==> config.mk <==
export PLATFORM = ihp-sg13g2
export DESIGN_NAME = multicycle_ctrl_flat
export DESIGN_NICKNAME = d
export VERILOG_FILES = /design/src/rtl/multicycle_ctrl_if.sv /design/src/rtl/multicycle_ctrl.sv /design/src/flat_wrapper.sv
export SDC_FILE = /design/constraint.sdc
export NUM_CORES = 1
export LEC_CHECK = 0
export BUFFER_PORTS_ARGS = -buffer_cell sg13g2_buf_2
export CAP_MARGIN = 20
export CORE_AREA = 18 18 81 84
export CTS_BUF_LIST = sg13g2_buf_4
export DETAILED_ROUTE_END_ITERATION = 6
export DIE_AREA = 0 0 99 102
export PLACE_DENSITY = 0.75
export SETUP_SLACK_MARGIN = 0.5
export SYNTH_ARGS = -nofsm -noshare
export SYNTH_HDL_FRONTEND = slang
export SYNTH_SLANG_ARGS = --single-unit
==> constraint.sdc <==
create_clock -name clk -period 1.1 [get_ports clk]
set_input_delay 0.055 -clock clk [delete_from_list [all_inputs] [get_ports clk]]
set_output_delay 0.055 -clock clk [all_outputs]
set_load 0.02 [all_outputs]
==> src/rtl/multicycle_ctrl_if.sv <==
// rtl/multicycle_ctrl_if.sv - control/status bundle between the multicycle sequencer and the datapath
`timescale 1ns/1ps
interface multicycle_ctrl_if;
  logic       run;
  logic [2:0] opcode;
  logic       mem_ready;
  logic       PCWrite;
  logic       PCSrc;
  logic       IorD;
  logic       IRWrite;
  logic       MemRead;
  logic       MemWrite;
  logic       MemtoReg;
  logic       RegDst;
  logic       RegWrite;
  logic       ALUSrc;
  logic [1:0] ALUOp;
  logic [2:0] state;
  logic       instr_done;
  logic       illegal;
  logic       bus_err;

  modport master (
    output run, opcode, mem_ready,
    input  PCWrite, PCSrc, IorD, IRWrite, MemRead, MemWrite, MemtoReg,
    input  RegDst, RegWrite, ALUSrc, ALUOp, state, instr_done, illegal, bus_err
  );

  modport slave (
    input  run, opcode, mem_ready,
    output PCWrite, PCSrc, IorD, IRWrite, MemRead, MemWrite, MemtoReg,
    output RegDst, RegWrite, ALUSrc, ALUOp, state, instr_done, illegal, bus_err
  );
endinterface

==> src/rtl/multicycle_ctrl.sv <==
// rtl/multicycle_ctrl.sv - multicycle FETCH/DECODE/EXEC/MEM/WB sequencer for the 8-bit processor
`timescale 1ns/1ps
module multicycle_ctrl #(
  parameter int MEM_TIMEOUT = 15,
  parameter int CNT_W       = 8
) (
  input logic              clk,
  input logic              reset,
  multicycle_ctrl_if.slave bus
);

  typedef enum logic [2:0] {
    S_IDLE   = 3'd0,
    S_FETCH  = 3'd1,
    S_DECODE = 3'd2,
    S_EXEC   = 3'd3,
    S_MEM    = 3'd4,
    S_WB     = 3'd5
  } state_t;

  localparam logic [2:0] OP_LW   = 3'd0;
  localparam logic [2:0] OP_SW   = 3'd1;
  localparam logic [2:0] OP_ADD  = 3'd2;
  localparam logic [2:0] OP_ADDI = 3'd3;
  localparam logic [2:0] OP_SUB  = 3'd4;
  localparam logic [2:0] OP_JMP  = 3'd5;

  // Last wait count at which a still-pending access is declared timed out
  localparam logic [CNT_W-1:0] W_LAST = CNT_W'(MEM_TIMEOUT - 1);

  state_t           r_state;
  state_t           w_next;
  logic [2:0]       r_op;
  logic [CNT_W-1:0] r_wait_cnt;
  logic             r_bus_err;
  logic             w_mem_state;
  logic             w_timeout;
  logic             w_cnt_clr;
  logic             w_done;

  // A memory access is pending in FETCH and MEM; it times out when the budget is spent without mem_ready
  assign w_mem_state = (r_state == S_FETCH) || (r_state == S_MEM);
  assign w_timeout   = w_mem_state && !bus.mem_ready && (r_wait_cnt == W_LAST);
  // Any state change (which covers entry to FETCH/MEM) or a completed access restarts the count
  assign w_cnt_clr   = bus.mem_ready || w_timeout || (w_next != r_state);

  assign bus.state   = r_state;
  assign bus.bus_err = r_bus_err;

  // State register; reset aborts any instruction in flight
  always_ff @(posedge clk) begin
    if (reset) begin
      r_state <= S_IDLE;
    end else begin
      r_state <= w_next;
    end
  end

  // Opcode latch in DECODE and sticky bus-error flag
  always_ff @(posedge clk) begin
    if (reset) begin
      r_op      <= 3'd0;
      r_bus_err <= 1'b0;
    end else begin
      if (r_state == S_DECODE) begin
        r_op <= bus.opcode;
      end
      if (w_timeout) begin
        r_bus_err <= 1'b1;
      end
    end
  end

  // Memory wait counter, advancing only while an access is outstanding
  always_ff @(posedge clk) begin
    if (reset) begin
      r_wait_cnt <= '0;
    end else if (w_cnt_clr) begin
      r_wait_cnt <= '0;
    end else if (w_mem_state) begin
      r_wait_cnt <= r_wait_cnt + CNT_W'(1);
    end
  end

  // Next-state and control strobes, decoded from state, latched opcode and mem_ready
  always_comb begin
    w_next         = r_state;
    w_done         = 1'b0;
    bus.PCWrite    = 1'b0;
    bus.PCSrc      = 1'b0;
    bus.IorD       = 1'b0;
    bus.IRWrite    = 1'b0;
    bus.MemRead    = 1'b0;
    bus.MemWrite   = 1'b0;
    bus.MemtoReg   = 1'b0;
    bus.RegDst     = 1'b0;
    bus.RegWrite   = 1'b0;
    bus.ALUSrc     = 1'b0;
    bus.ALUOp      = 2'b00;
    bus.illegal    = 1'b0;
    case (r_state)
      S_IDLE: begin
        if (bus.run && !r_bus_err) begin
          w_next = S_FETCH;
        end
      end
      S_FETCH: begin
        bus.MemRead = 1'b1;
        if (bus.mem_ready) begin
          bus.IRWrite = 1'b1;
          bus.PCWrite = 1'b1;
          w_next      = S_DECODE;
        end else if (w_timeout) begin
          w_next = S_IDLE;
        end
      end
      S_DECODE: begin
        // op_q is not loaded yet, so the live opcode decides this cycle
        if (bus.opcode == OP_JMP) begin
          bus.PCWrite = 1'b1;
          bus.PCSrc   = 1'b1;
          w_done      = 1'b1;
        end else if (bus.opcode[2:1] == 2'b11) begin
          bus.illegal = 1'b1;
          w_done      = 1'b1;
        end else begin
          w_next = S_EXEC;
        end
      end
      S_EXEC: begin
        bus.ALUOp  = (r_op == OP_SUB) ? 2'b10 : 2'b00;
        bus.ALUSrc = (r_op == OP_LW) || (r_op == OP_SW) || (r_op == OP_ADDI);
        w_next     = ((r_op == OP_LW) || (r_op == OP_SW)) ? S_MEM : S_WB;
      end
      S_MEM: begin
        bus.IorD     = 1'b1;
        bus.ALUSrc   = 1'b1;
        bus.MemRead  = (r_op == OP_LW);
        bus.MemWrite = (r_op == OP_SW);
        if (bus.mem_ready) begin
          if (r_op == OP_SW) begin
            w_done = 1'b1;
          end else begin
            w_next = S_WB;
          end
        end else if (w_timeout) begin
          w_next = S_IDLE;
        end
      end
      S_WB: begin
        bus.RegWrite = 1'b1;
        w_done       = 1'b1;
        if (r_op == OP_LW) begin
          bus.MemtoReg = 1'b1;
        end else if (r_op == OP_ADDI) begin
          bus.ALUSrc = 1'b1;
        end else if ((r_op == OP_ADD) || (r_op == OP_SUB)) begin
          bus.RegDst = 1'b1;
          bus.ALUOp  = (r_op == OP_SUB) ? 2'b10 : 2'b00;
        end
      end
      default: begin
        w_next = S_IDLE;
      end
    endcase
    if (w_done) begin
      w_next = bus.run ? S_FETCH : S_IDLE;
    end
    bus.instr_done = w_done;
  end

endmodule

==> src/flat_wrapper.sv <==
// flat-port wrapper written by rule: the top's interface ports become plain ports
module multicycle_ctrl_flat 
#(
  parameter int MEM_TIMEOUT = 15,
  parameter int CNT_W       = 8
)
  (clk, reset, bus_run, bus_opcode, bus_mem_ready, bus_PCWrite, bus_PCSrc, bus_IorD, bus_IRWrite, bus_MemRead, bus_MemWrite, bus_MemtoReg, bus_RegDst, bus_RegWrite, bus_ALUSrc, bus_ALUOp, bus_state, bus_instr_done, bus_illegal, bus_bus_err);
  multicycle_ctrl_if bus_i ();
  input logic clk;
  input logic reset;
  input wire logic [$bits(bus_i.run)-1:0] bus_run;
  input wire logic [$bits(bus_i.opcode)-1:0] bus_opcode;
  input wire logic [$bits(bus_i.mem_ready)-1:0] bus_mem_ready;
  output wire logic [$bits(bus_i.PCWrite)-1:0] bus_PCWrite;
  output wire logic [$bits(bus_i.PCSrc)-1:0] bus_PCSrc;
  output wire logic [$bits(bus_i.IorD)-1:0] bus_IorD;
  output wire logic [$bits(bus_i.IRWrite)-1:0] bus_IRWrite;
  output wire logic [$bits(bus_i.MemRead)-1:0] bus_MemRead;
  output wire logic [$bits(bus_i.MemWrite)-1:0] bus_MemWrite;
  output wire logic [$bits(bus_i.MemtoReg)-1:0] bus_MemtoReg;
  output wire logic [$bits(bus_i.RegDst)-1:0] bus_RegDst;
  output wire logic [$bits(bus_i.RegWrite)-1:0] bus_RegWrite;
  output wire logic [$bits(bus_i.ALUSrc)-1:0] bus_ALUSrc;
  output wire logic [$bits(bus_i.ALUOp)-1:0] bus_ALUOp;
  output wire logic [$bits(bus_i.state)-1:0] bus_state;
  output wire logic [$bits(bus_i.instr_done)-1:0] bus_instr_done;
  output wire logic [$bits(bus_i.illegal)-1:0] bus_illegal;
  output wire logic [$bits(bus_i.bus_err)-1:0] bus_bus_err;
  assign bus_i.run = bus_run;
  assign bus_i.opcode = bus_opcode;
  assign bus_i.mem_ready = bus_mem_ready;
  assign bus_PCWrite = bus_i.PCWrite;
  assign bus_PCSrc = bus_i.PCSrc;
  assign bus_IorD = bus_i.IorD;
  assign bus_IRWrite = bus_i.IRWrite;
  assign bus_MemRead = bus_i.MemRead;
  assign bus_MemWrite = bus_i.MemWrite;
  assign bus_MemtoReg = bus_i.MemtoReg;
  assign bus_RegDst = bus_i.RegDst;
  assign bus_RegWrite = bus_i.RegWrite;
  assign bus_ALUSrc = bus_i.ALUSrc;
  assign bus_ALUOp = bus_i.ALUOp;
  assign bus_state = bus_i.state;
  assign bus_instr_done = bus_i.instr_done;
  assign bus_illegal = bus_i.illegal;
  assign bus_bus_err = bus_i.bus_err;
  multicycle_ctrl #(.MEM_TIMEOUT(MEM_TIMEOUT), .CNT_W(CNT_W)) u_core (.clk(clk), .reset(reset), .bus(bus_i));
endmodule
==> results of run 1 <==
==> kinds of logic (layout without fill, tap and decap cells) <==
group / count (synthesis) / in the layout / share of synthesized area (%)
AO/OA/AOI/OAI: 19 / 19 / 9.599
XOR/XNOR: 10 / 10 / 7.463
buffers and inverters: 12 / 83 / 6.251
flip-flops: 15 / 15 / 37.78
other: 2 / 16 / 0.7463
AND/OR/NAND/NOR: 82 / 82 / 38.16
==> registers in the layout, summed over array words and instances (netlist names) <==
name / count
u_core.bus.bus_err: 1
u_core.bus.state: 3
u_core.r_op: 3
u_core.r_wait_cnt: 8
==> through the flow <==
stage | hold WS (ns) | area [µm²] | setup TNS [ns] | cells | power [mW]
5_1_grt | 0.03760 | 3349 | -1.950 | 225 | 1.437
6_report | 0.05020 | 3349 | -0.8620 | 225 | 1.388
3_5_place_dp | 0.2327 | 2362 | 0 | 186 | 0.9322
2_1_floorplan | 0.1489 | 2136 | 0 | 154 | 0.8923
3_3_place_gp | 0.2333 | 2362 | 0 | 186 | 0.9300
4_1_cts | 0.04153 | 2956 | 0 | 218 | 1.310
==> worst max-delay path, delay by kind of cell, from the launching register on <==
family / cells / cell delay, ns
AO/OA/AOI/OAI: 1 / 0.07
buffers and inverters: 1 / 0.11
flip-flops: 1 / 0.24
AND/OR/NAND/NOR: 4 / 0.67
==> synthesized netlist by cell type <==
master	count
buf_2	2
and3_1	5
nor3_1	10
o21ai_1	5
and2_1	6
a221oi_1	1
tiehi	1
nand2_1	13
xor2_1	5
nand4_1	3
inv_1	4
buf_16	1
a22oi_1	5
nor2_2	2
or2_1	3
nand3_1	3
nand2b_1	4
nand3b_1	2
a21oi_1	8
nor3_2	1
buf_1	5
xnor2_1	5
nor2b_1	4
tielo	1
or4_1	1
nor4_1	4
or3_1	1
dfrbpq_1	15
nor2_1	20
==> worst max-delay path by stage <==
| stage | start | end | slack [ns] | cells after the start |
|---|---|---|---|---|
| 5_1_grt | u_core.bus.state[2] | u_core.r_wait_cnt[2] | -0.19 | 6 |
| 4_1_cts | u_core.bus.state[0] | u_core.r_wait_cnt[5] | 0.04 | 7 |
| 2_1_floorplan | u_core.bus.state[0] | u_core.r_wait_cnt[6] | 0.06 | 6 |
| 3_3_place_gp | u_core.bus.state[2] | u_core.r_wait_cnt[2] | 0.06 | 7 |
| 6_report | u_core.bus.state[2] | u_core.r_wait_cnt[5] | -0.12 | 6 |
| 3_5_place_dp | u_core.bus.state[0] | u_core.r_wait_cnt[5] | 0.03 | 7 |
==> repair_timing <==
action / in CTS / in global routing
resized for setup: 39 / 38
endpoints found under the setup margin: 30 / 31
pin swaps: 15 / 12
setup buffers: 26 / 7
==> power by group through the flow <==
| stage | combinational (mW) | sequential, mW | clock [mW] |
|---|---|---|---|
| 5_1_grt | 0.331 | 0.766 | 0.340 |
| 6_report | 0.313 | 0.766 | 0.309 |
| 3_5_place_dp | 0.162 | 0.770 | 0 |
| 4_1_cts | 0.235 | 0.764 | 0.311 |
| 2_1_floorplan | 0.119 | 0.773 | 0 |
| 3_3_place_gp | 0.160 | 0.770 | 0 |
==> routing by layer <==
| metal | part of all wire [%] | up-vias |
|---|---|---|
| Metal1 | - | 646 |
| Metal3 | 34 | 113 |
| Metal5 | 0 | - |
| Metal4 | 13 | 0 |
| Metal2 | 53 | 670 |
==> cell type report <==
type	count	area (µm²)	share of cell area [%]
Clock inverter	1	5.443	0.1625
Multi-Input combinational cell	111	1248	37.27
Inverter	4	23.59	0.7042
Tie cell	16	116.1	3.467
Sequential cell	15	745.7	22.26
Clock buffer	5	72.58	2.167
Timing Repair Buffer	73	1138	33.97
==> impl_results.md, run 1 <==
* Status: complete, but fails checks
* Failing checks: negative setup slack
* Max-cap viol count at 0
* Die span in y at 102 µm
* GRT Metal3 Usage at ~8.5%
* Starting DRC count in detailed routing at 170
* Final Hold Viols at 0
* Tap cell count at 0
* Chip width at 99 µm
* Area leader, netlist: dfrbpq_1
* ANT nets after route at 0
* R2r setup slk at -0.12 ns
* Via count at 1429
* Share of layout cells above drive strength 1 at roughly 44%
* Metal2 Use GR at a little over a fifth
* Global-route wire length before repair at 7812 µm
* Post-Synthesis Cell Area at 1945 µm²
* Initial DRT Pass Iterations at 4
* Slew Limit Fails at 0
* Yosys cell types at 29
* Core area at 4010 µm²
* Hpwl dp at 3185 µm
* Worst r2r path cells at 6
* Most frequent cells in the layout: buf_1, buf_8, buf_2
* Synth top area share at 37.78%
* Num CTS Buffers at 5
* Combinational fraction of design power at between 20 and 25%
* Drt total wl at 6651 µm
* Initial core utilization at approximately half
* Routed wl Metal4 at 869 µm
* CP cell instances: nand2b_1, nor4_1, or3_1, o21ai_1, buf_4, nor2_1
* Antenna Cells at 0
* Sw Ratio at 21.78%
* Period utilisation layout at 110.6%
* CTS tree: done
* Gr ovfl total at 0
* Clock-pin slew of the registers on the worst-case setup and hold paths at about 0.04 ns
* Worst relative slew slack at 87.51%
* DR WL Metal3 at 2255 µm
* Reg-to-Reg End: u_core.r_wait_cnt[5]
* Worst Hold Class: in2reg
* Setup violators final at 13
* Metal4 GRT Util at 0.1410%
* CP Capture Type: register
* DIE AREA at 10100 µm²
* Number of global-route vias before repair at ~1200
* Syn Inst Count at 140
* Min-Delay Endpoint: u_core.bus.state[0]
* Hold path start: reset
* Data arrival, critical path at 1.27 ns
* Clock Tree Root: buf_4
* Port bufs at 23
* Syn Area/Cell at 13.89 µm²
* Wire per inst at 29.56 µm
* Metal2 Wirelength at 3526 µm
* GR peak layer: Metal2
* Largest net degree at the start of global routing at 9
* Fmax at 822.0 MHz
* Sequential area share after synthesis at between 30% and 40%
* Max-fanout violation count at 0
* Flop pwr share at 55.2%
* H-Tree Depth at 2
* Max Fanout on Critical Path at 8
* # fillers at 132
* Int Power at 1.086 mW
* Initial antenna violation count at 0
* Gpl congestion at about 0.45
* Fin util at 83.53%
* Clk pwr share at between 20% and 30%
* WHS Path Cells at 2
* Commonest non-fill, non-tap cell in the layout: buf_1
* Crit Path Category: reg2reg
* Startpoint Class: register
* Leakage at around 83 nW
* Worst EP required at about 1.2 ns
* RSZ-0062 raised after global routing: true
* Clock skew at ~0.0067 ns
* Drc violations at 0
* Power Density at 414.4 nW/µm²
* Setup WS post-layout at -0.1165 ns
* Post-route minimum period at 1.217 ns
* CTS Buffer Depth at 2
* CP max-delay cell: nor4_1
* CP max stage delay at 0.27 ns
* R2r startpoint: u_core.bus.state[2]
* Clock sinks at 15
* Synth area leaders: dfrbpq_1, nor2_1, nand2_1
* Clock Latency Late Sink at 0.19 ns
* Vias/cell at approximately 6.4
* FP Rows at 17
* Area growth from synthesis to layout at 72.20%
* Cts hold-fix bufs at 0
* Worst slew pin tran at 0.3131 ns
* Sw Pwr at 0.3023 mW
* Maximum vdd drop at 3653 µV
* Overall routing resource usage at just over 7%
* Pre-CTS WS at between 0.03 and 0.04 ns
* Synth warnings at 1
* NumNets Final at 233
* Synth Register Bits at 15
* Top Ports at 25
Note: power is estimated with default switching activity, not from simulation.
==> inputs of run 2 (changes only) <==
--- a/config.mk
+++ b/config.mk
@@ -16,3 +16,4 @@
 export SYNTH_ARGS = -nofsm -noshare
 export SYNTH_HDL_FRONTEND = slang
 export SYNTH_SLANG_ARGS = --single-unit
+export TNS_END_PERCENT = 10
==> constraint.sdc (replaced) <==
create_clock -name clk -period 1 [get_ports clk]
set_input_delay 0.05 -clock clk [delete_from_list [all_inputs] [get_ports clk]]
set_output_delay 0.05 -clock clk [all_outputs]
set_load 0.02 [all_outputs]
==> impl_results.md, run 2 (same netlist as run 1, synthesis figures left out) <==
* Status: complete, but fails checks
* Failing checks: negative setup slack
* Leakage at 93.05 nW (+11%)
* Gpl congestion at 0.4642 (+2.8%)
* Placed cell area at 2435 µm² (+3.1%)
* Post-route minimum period at ~1.1 ns
* Maximum vdd drop at 5415 µV (+48%)
* Setup TNS at -1.597 ns (-0.7354 ns)
* Overall routing resource usage at 6.925% (-0.32 points)
* DR WL Metal3 at 1661 µm (-26%)
* Clock Latency Late Sink at 0.18 ns (about the same)
* Sw Ratio at 19.78% (-2.0 points)
* Flop pwr share at 59.1% (+3.9 points)
* Power Density at 487.7 nW/µm² (+18%)
* Initial antenna violation count at 0 (unchanged)
* Max-cap viol count at 0 (unchanged)
* Worst hold slack at 0.05479 ns (+0.004598 ns)
* Routed wl Metal4 at 342 µm (-61%)
* CP Capture Type: output pin
* Largest net degree at the start of global routing at 9 (unchanged)
* Gr ovfl total at 0 (unchanged)
* Worst relative slew slack at 90.30% (+2.8 points)
* Setup violators final at 18 (+5)
* Hpwl dp at 3374 µm (+5.9%)
* # fillers at 181 (+37%)
* Metal4 GRT Util at 0.3761% (+0.24 points)
* Sw Pwr at 0.2810 mW (-7.1%)
* Metal2 Wirelength at 2744 µm (-22%)
* Share of layout cells above drive strength 1 at 32.00% (-12 points)
* Worst slew pin tran at 0.2433 ns (-0.06980 ns)
* Metal2 Use GR at 19.93% (-1.8 points)
* CTS tree: done
* Core area at 4010 µm² (unchanged)
* NumNets Final at 233 (unchanged)
* Initial core utilization at 48.51% (unchanged)
* Max-fanout violation count at 0 (unchanged)
* Vias/cell at 5.693 (-10%)
* Multi-input gate area at 1147 µm² (-8.1%)
* Worst EP required at 0.95 ns (-0.21 ns)
* GR peak layer: Metal2
* Starting DRC count in detailed routing at 214 (+26%)
* Max Fanout on Critical Path at 3 (-5)
* Wire per inst at 21.11 µm (-29%)
* Chip width at 99 µm (unchanged)
* Drt total wl at 4749 µm (-29%)
* Clock sinks at 15 (unchanged)
* Antenna Cells at 0 (unchanged)
* Clock Tree Root: buf_4
* Crit Path Category: reg2out
* Startpoint Class: register
* Fmax at 892.5 MHz
* Via count at 1281 (-10%)
* Max reg flops at 8 (unchanged)
* Commonest non-fill, non-tap cell in the layout: buf_2
* Data arrival, critical path at 1.07 ns (-0.20 ns)
* Num CTS Buffers at 5 (unchanged)
* Int Power at 1.139 mW (+4.9%)
* Clock skew at 0.003048 ns (-0.003679 ns)
* Clock-pin slew of the registers on the worst-case setup and hold paths at 0.04 ns (about the same)
* Slew Limit Fails at 0 (unchanged)
* CTS Buffer Depth at 2 (unchanged)
* ANT nets after route at 0 (unchanged)
* Area growth from synthesis to layout at 49.72%
* Cts hold-fix bufs at 0 (unchanged)
* Most frequent cells in the layout: buf_2, buf_1, nor2_1
* Setup WS post-layout at -0.1205 ns (-0.003969 ns)
* GRT Metal3 Usage at 8.621% (+0.074 points)
* Final Hold Viols at 0 (unchanged)
* Worst r2r path cells at 7 (+1)
* Top Ports at 25 (unchanged)
* Inst Count DP at 205 (+10%)
* Total design power at 1.420 mW (+2.3%)
* Global-route wire length before repair at 7639 µm (-2.2%)
* Drc violations at 0 (unchanged)
* Die span in y at 102 µm (unchanged)
* Biggest register: u_core.r_wait_cnt
* Period utilisation layout at 112.0%
* DIE AREA at 10100 µm² (unchanged)
* WHS Path Cells at 3 (+1)
* Post-Layout Cell Count at 225 (unchanged)
* H-Tree Depth at 2 (unchanged)
* Port bufs at 23 (unchanged)
* RSZ-0062 raised after global routing: true
* Final Cell Area at 2912 µm² (-13%)
* Clk pwr share at 23.1% (+0.8 points)
* Reg area at 742.1 µm² (-0.49%)
* Combinational fraction of design power at 17.9% (-4.6 points)
* Number of global-route vias before repair at 1252 (+3.6%)
* Tap cell count at 0 (unchanged)
* Initial DRT Pass Iterations at 4 (unchanged)
* FP Rows at 17 (unchanged)
* Worst Hold Class: in2reg
[run 2: changes by cell type in the layout (fill, tap and decap cells not counted), moves of 4 or more]
cell and change:
buf_2 +12, a21oi_1 +5, buf_1 +4, nor2_1 +5, buf_16 -5, buf_8 -9, a21oi_2 -5, nor2_2 -5
[run 2: worst max-delay path, cell delays in order, from the launching register on]
cell      delay [ns]
dfrbpq_2        0.19
buf_2           0.09
nor2_2          0.07
and2_2          0.12
buf_8           0.07
nand2_2         0.05
nor3_2          0.09
or2_1           0.12
buf_8           0.08
[run 2: power by group through the flow]
stage	clock network [mW]	logic, mW	registers [mW]
6_report	0.328	0.254	0.839
5_1_grt	0.364	0.275	0.840
4_1_cts	0.334	0.224	0.838
3_5_place_dp	0	0.180	0.848
3_3_place_gp	0	0.178	0.847
2_1_floorplan	0	0.123	0.850
[run 2: per-layer routing]
layer   vias to the layer above  share of wire (%)
Metal1                      642                  -
Metal4                        0                7.2
Metal5                        -                  0
Metal3                       71                 35
Metal2                      568                 58
[run 2: timing repair]
item	CTS	global route
hold endpoints to repair	0	0
endpoints found under the setup margin	32	32
pin swaps	8	10
resized for setup	33	17
setup buffers	13	1
[run 2: worst paths after layout]
| check | end | startpoint | slack [ns] |
|---|---|---|---|
| hold / removal | u_core.r_op[0] | bus_opcode[0] | 0.05 |
| hold reg to reg | u_core.bus.bus_err | u_core.bus.bus_err | 0.31 |
| setup reg to reg | u_core.r_wait_cnt[3] | u_core.bus.state[1] | -0.12 |
| setup / recovery | bus_PCWrite | u_core.bus.state[2] | -0.12 |
[run 2: per-stage QoR]
step | setup slack (ns) | utilization, %
final | -0.1205 | 72.62
after global routing | -0.1985 | 72.62
after CTS | -0.1132 | 69.41
after detailed placement | -0.08152 | 60.72
after global placement | -0.03192 | 60.72
after floorplan | -0.04310 | -
[run 2: final cells by class]
| cell class | instances | share of cell area (%) |
|---|---|---|
| inverters | 4 | 0.7477 |
| repair buffers | 73 | 27.73 |
| clock inverters | 1 | 0.1869 |
| flip-flops and latches | 15 | 25.48 |
| clock buffers | 5 | 2.492 |
| tie cells | 16 | 3.988 |
| multi-input cells | 111 | 39.38 |
==> inputs of run 3 (changes only) <==
--- a/config.mk
+++ b/config.mk
@@ -7,11 +7,12 @@
 export LEC_CHECK = 0
 export BUFFER_PORTS_ARGS = -buffer_cell sg13g2_buf_2
 export CAP_MARGIN = 20
-export CORE_AREA = 18 18 81 84
+export CELL_PAD_IN_SITES_DETAIL_PLACEMENT = 0
+export CELL_PAD_IN_SITES_GLOBAL_PLACEMENT = 1
+export CORE_UTILIZATION = 39
 export CTS_BUF_LIST = sg13g2_buf_4
 export DETAILED_ROUTE_END_ITERATION = 6
-export DIE_AREA = 0 0 99 102
-export PLACE_DENSITY = 0.75
+export PLACE_DENSITY = 0.76
 export SETUP_SLACK_MARGIN = 0.5
 export SYNTH_ARGS = -nofsm -noshare
 export SYNTH_HDL_FRONTEND = slang
==> impl_results.md, run 3 (same netlist as run 1, synthesis figures left out) <==
* Wire per inst at 20.19 µm (-4.4%)
* CP Capture Type: output pin
* Power Density at 499.6 nW/µm² (+2.4%)
* Core area at 4768 µm² (+19%)
* Inst Count DP at 202 (-1.5%)
* DIE AREA at 11160 µm² (+10%)
* CP max stage delay at 0.19 ns (about the same)
* Data arrival, critical path at 1.09 ns (+0.02 ns)
* Failing checks: negative setup slack
* Clock sinks at 15 (unchanged)
* Slew Limit Fails at 0 (unchanged)
* Max Fanout on Critical Path at 8 (+5)
* Gpl congestion at 0.4511 (-2.8%)
* Worst relative slew slack at 91.47% (+1.2 points)
* Clock Tree Root: buf_4
* Antenna Cells at 0 (unchanged)
* Chip width at 105.6 µm (+6.7%)
* Placed cell area at 2420 µm² (-0.60%)
* H-Tree Depth at 2 (unchanged)
* Period utilisation layout at 114.3% (+2.3 points)
* Vias/cell at 5.404 (-5.1%)
* Tap cell count at 0 (unchanged)
* FP Rows at 18 (+1)
* Startpoint Class: register
* Pre-CTS WS at -0.05574 ns (+0.02578 ns)
* # fillers at 277 (+53%)
* Overall routing resource usage at 5.853% (-1.1 points)
* Initial DRT Pass Iterations at 4 (unchanged)
* Top Ports at 25 (unchanged)
* Crit Path Category: reg2out
* Drt total wl at 4401 µm (-7.3%)
* Num CTS Buffers at 5 (unchanged)
* Final Hold Viols at 0 (unchanged)
* CTS Buffer Depth at 2 (unchanged)
* Multi-input gate area at 1154 µm² (+0.63%)
* Leakage at 137.9 nW (+48%)
* Max reg flops at 8 (unchanged)
* WP buf/inv at 3 (unchanged)
* Via count at 1178 (-8.0%)
* Hpwl dp at 3363 µm (-0.33%)
* Drc violations at 0 (unchanged)
* Post-route minimum period at 1.143 ns (+0.02282 ns)
* Share of layout cells above drive strength 1 at 30.73% (-1.3 points)
* NumNets Final at 226 (-3.0%)
* Largest net degree at the start of global routing at 9 (unchanged)
* Clock skew at 0.005393 ns (+0.002345 ns)
* Die span in y at 105.6 µm (+3.5%)
* Final Cell Area at 2809 µm² (-3.6%)
* Starting DRC count in detailed routing at 79 (-63%)
* Worst Hold Class: in2reg
* Max-cap viol count at 0 (unchanged)
* Worst path top cell family by delay: simple AND/OR/NAND/NOR gates
* Most frequent cells in the layout: buf_1, buf_2, nor2_1
* Worst slew pin tran at 0.2138 ns (-0.02943 ns)
* Area growth from synthesis to layout at 44.40%
* Reg area at 745.7 µm² (+0.49%)
* Status: complete, but fails checks
* Most used cell, CP: buf_8
* Cts hold-fix bufs at 0 (unchanged)
* Port bufs at 23 (unchanged)
* Fmax at 874.6 MHz (-2.0%)
* Global-route wire length before repair at 7092 µm (-7.2%)
* ANT nets after route at 0 (unchanged)
* Biggest register: u_core.r_wait_cnt
* Number of global-route vias before repair at 1183 (-5.5%)
* Max-fanout violation count at 0 (unchanged)
* CTS tree: done
* Commonest non-fill, non-tap cell in the layout: buf_1
* Initial core utilization at 40.79% (-7.7 points)
* Initial antenna violation count at 0 (unchanged)
* CP cell instances: buf_4, nor2_2, and2_2, buf_8, nand2_2, nor3_2, or2_1, buf_8
* Setup violators final at 16 (-2)
* Gr ovfl total at 0 (unchanged)
* Setup WS post-layout at -0.1433 ns (-0.02282 ns)
* Maximum vdd drop at 6057 µV (+12%)
* Worst hold slack at 0.04181 ns (-0.01298 ns)
* Worst EP required at 0.95 ns (about the same)
* RSZ-0062 raised after global routing: true
* Clock Latency Late Sink at 0.18 ns (about the same)
* Clock-pin slew of the registers on the worst-case setup and hold paths at 0.04 ns (about the same)
* CP max-delay cell: dfrbpq_2
* Post-Layout Cell Count at 218 (-3.1%)
-- run 3: cell count changes in the layout (fill, tap and decap cells not counted), sizes merged --
| cell | previous run | this run |
|---|---|---|
| buf | 78 | 71 |
-- run 3: per-layer routing --
layer	up-vias	wire length [µm]	GRT usage, %	part of all wire [%]
Metal2	519	2539	16.29	58
Metal5	-	0	0	0
Metal4	0	213	0.2656	4.8
Metal1	630	-	-	-
Metal3	29	1648	7.980	37
-- run 3: worst paths after layout --
path                            start                   end  slack (ns)  cells after the start
setup / recovery  u_core.bus.state[0]           bus_PCWrite       -0.14                      8
hold / removal                  reset        u_core.r_op[2]        0.04                      2
setup reg to reg  u_core.bus.state[2]  u_core.r_wait_cnt[7]       -0.13                      7
hold reg to reg    u_core.bus.bus_err    u_core.bus.bus_err        0.32                      2
-- run 3: what timing repair did --
action,CTS,global route
gates resized for setup,23,15
setup endpoints to repair,32,32
setup buffers,5,5
pin swaps,5,9
-- run 3: cell type report --
type | instances | area share (%)
clock inverters | 1 | 0.1938
flip-flops and latches | 15 | 26.55
repair buffers | 66 | 24.68
multi-input cells | 111 | 41.09
clock buffers | 5 | 2.584
tie cells | 16 | 4.134
inverters | 4 | 0.7752
-- run 3: metrics by stage --
step / setup TNS (ns) / total power, mW / utilization (%)
finish: -1.411 / 1.403 / 58.90
global route: -2.921 / 1.471 / 58.90
CTS: -1.209 / 1.399 / 56.66
detailed placement: -0.4057 / 1.028 / 50.76
global placement: -0.2692 / 1.026 / 50.76
floorplan: -0.2549 / 0.9725 / -
-- run 3: where the power goes --
part           switching (mW)  internal [mW]  total (mW)
clock network           0.146          0.186       0.332
registers             0.00782          0.830       0.838
logic                   0.124          0.109       0.234
-- run 3: worst reg2reg max path: cells and delay by family (launching register included) --
kind,cells,stage delay [ns]
xor+xnor,2,0.28
buf+inv,2,0.19
flops,1,0.21
simple gates,3,0.34
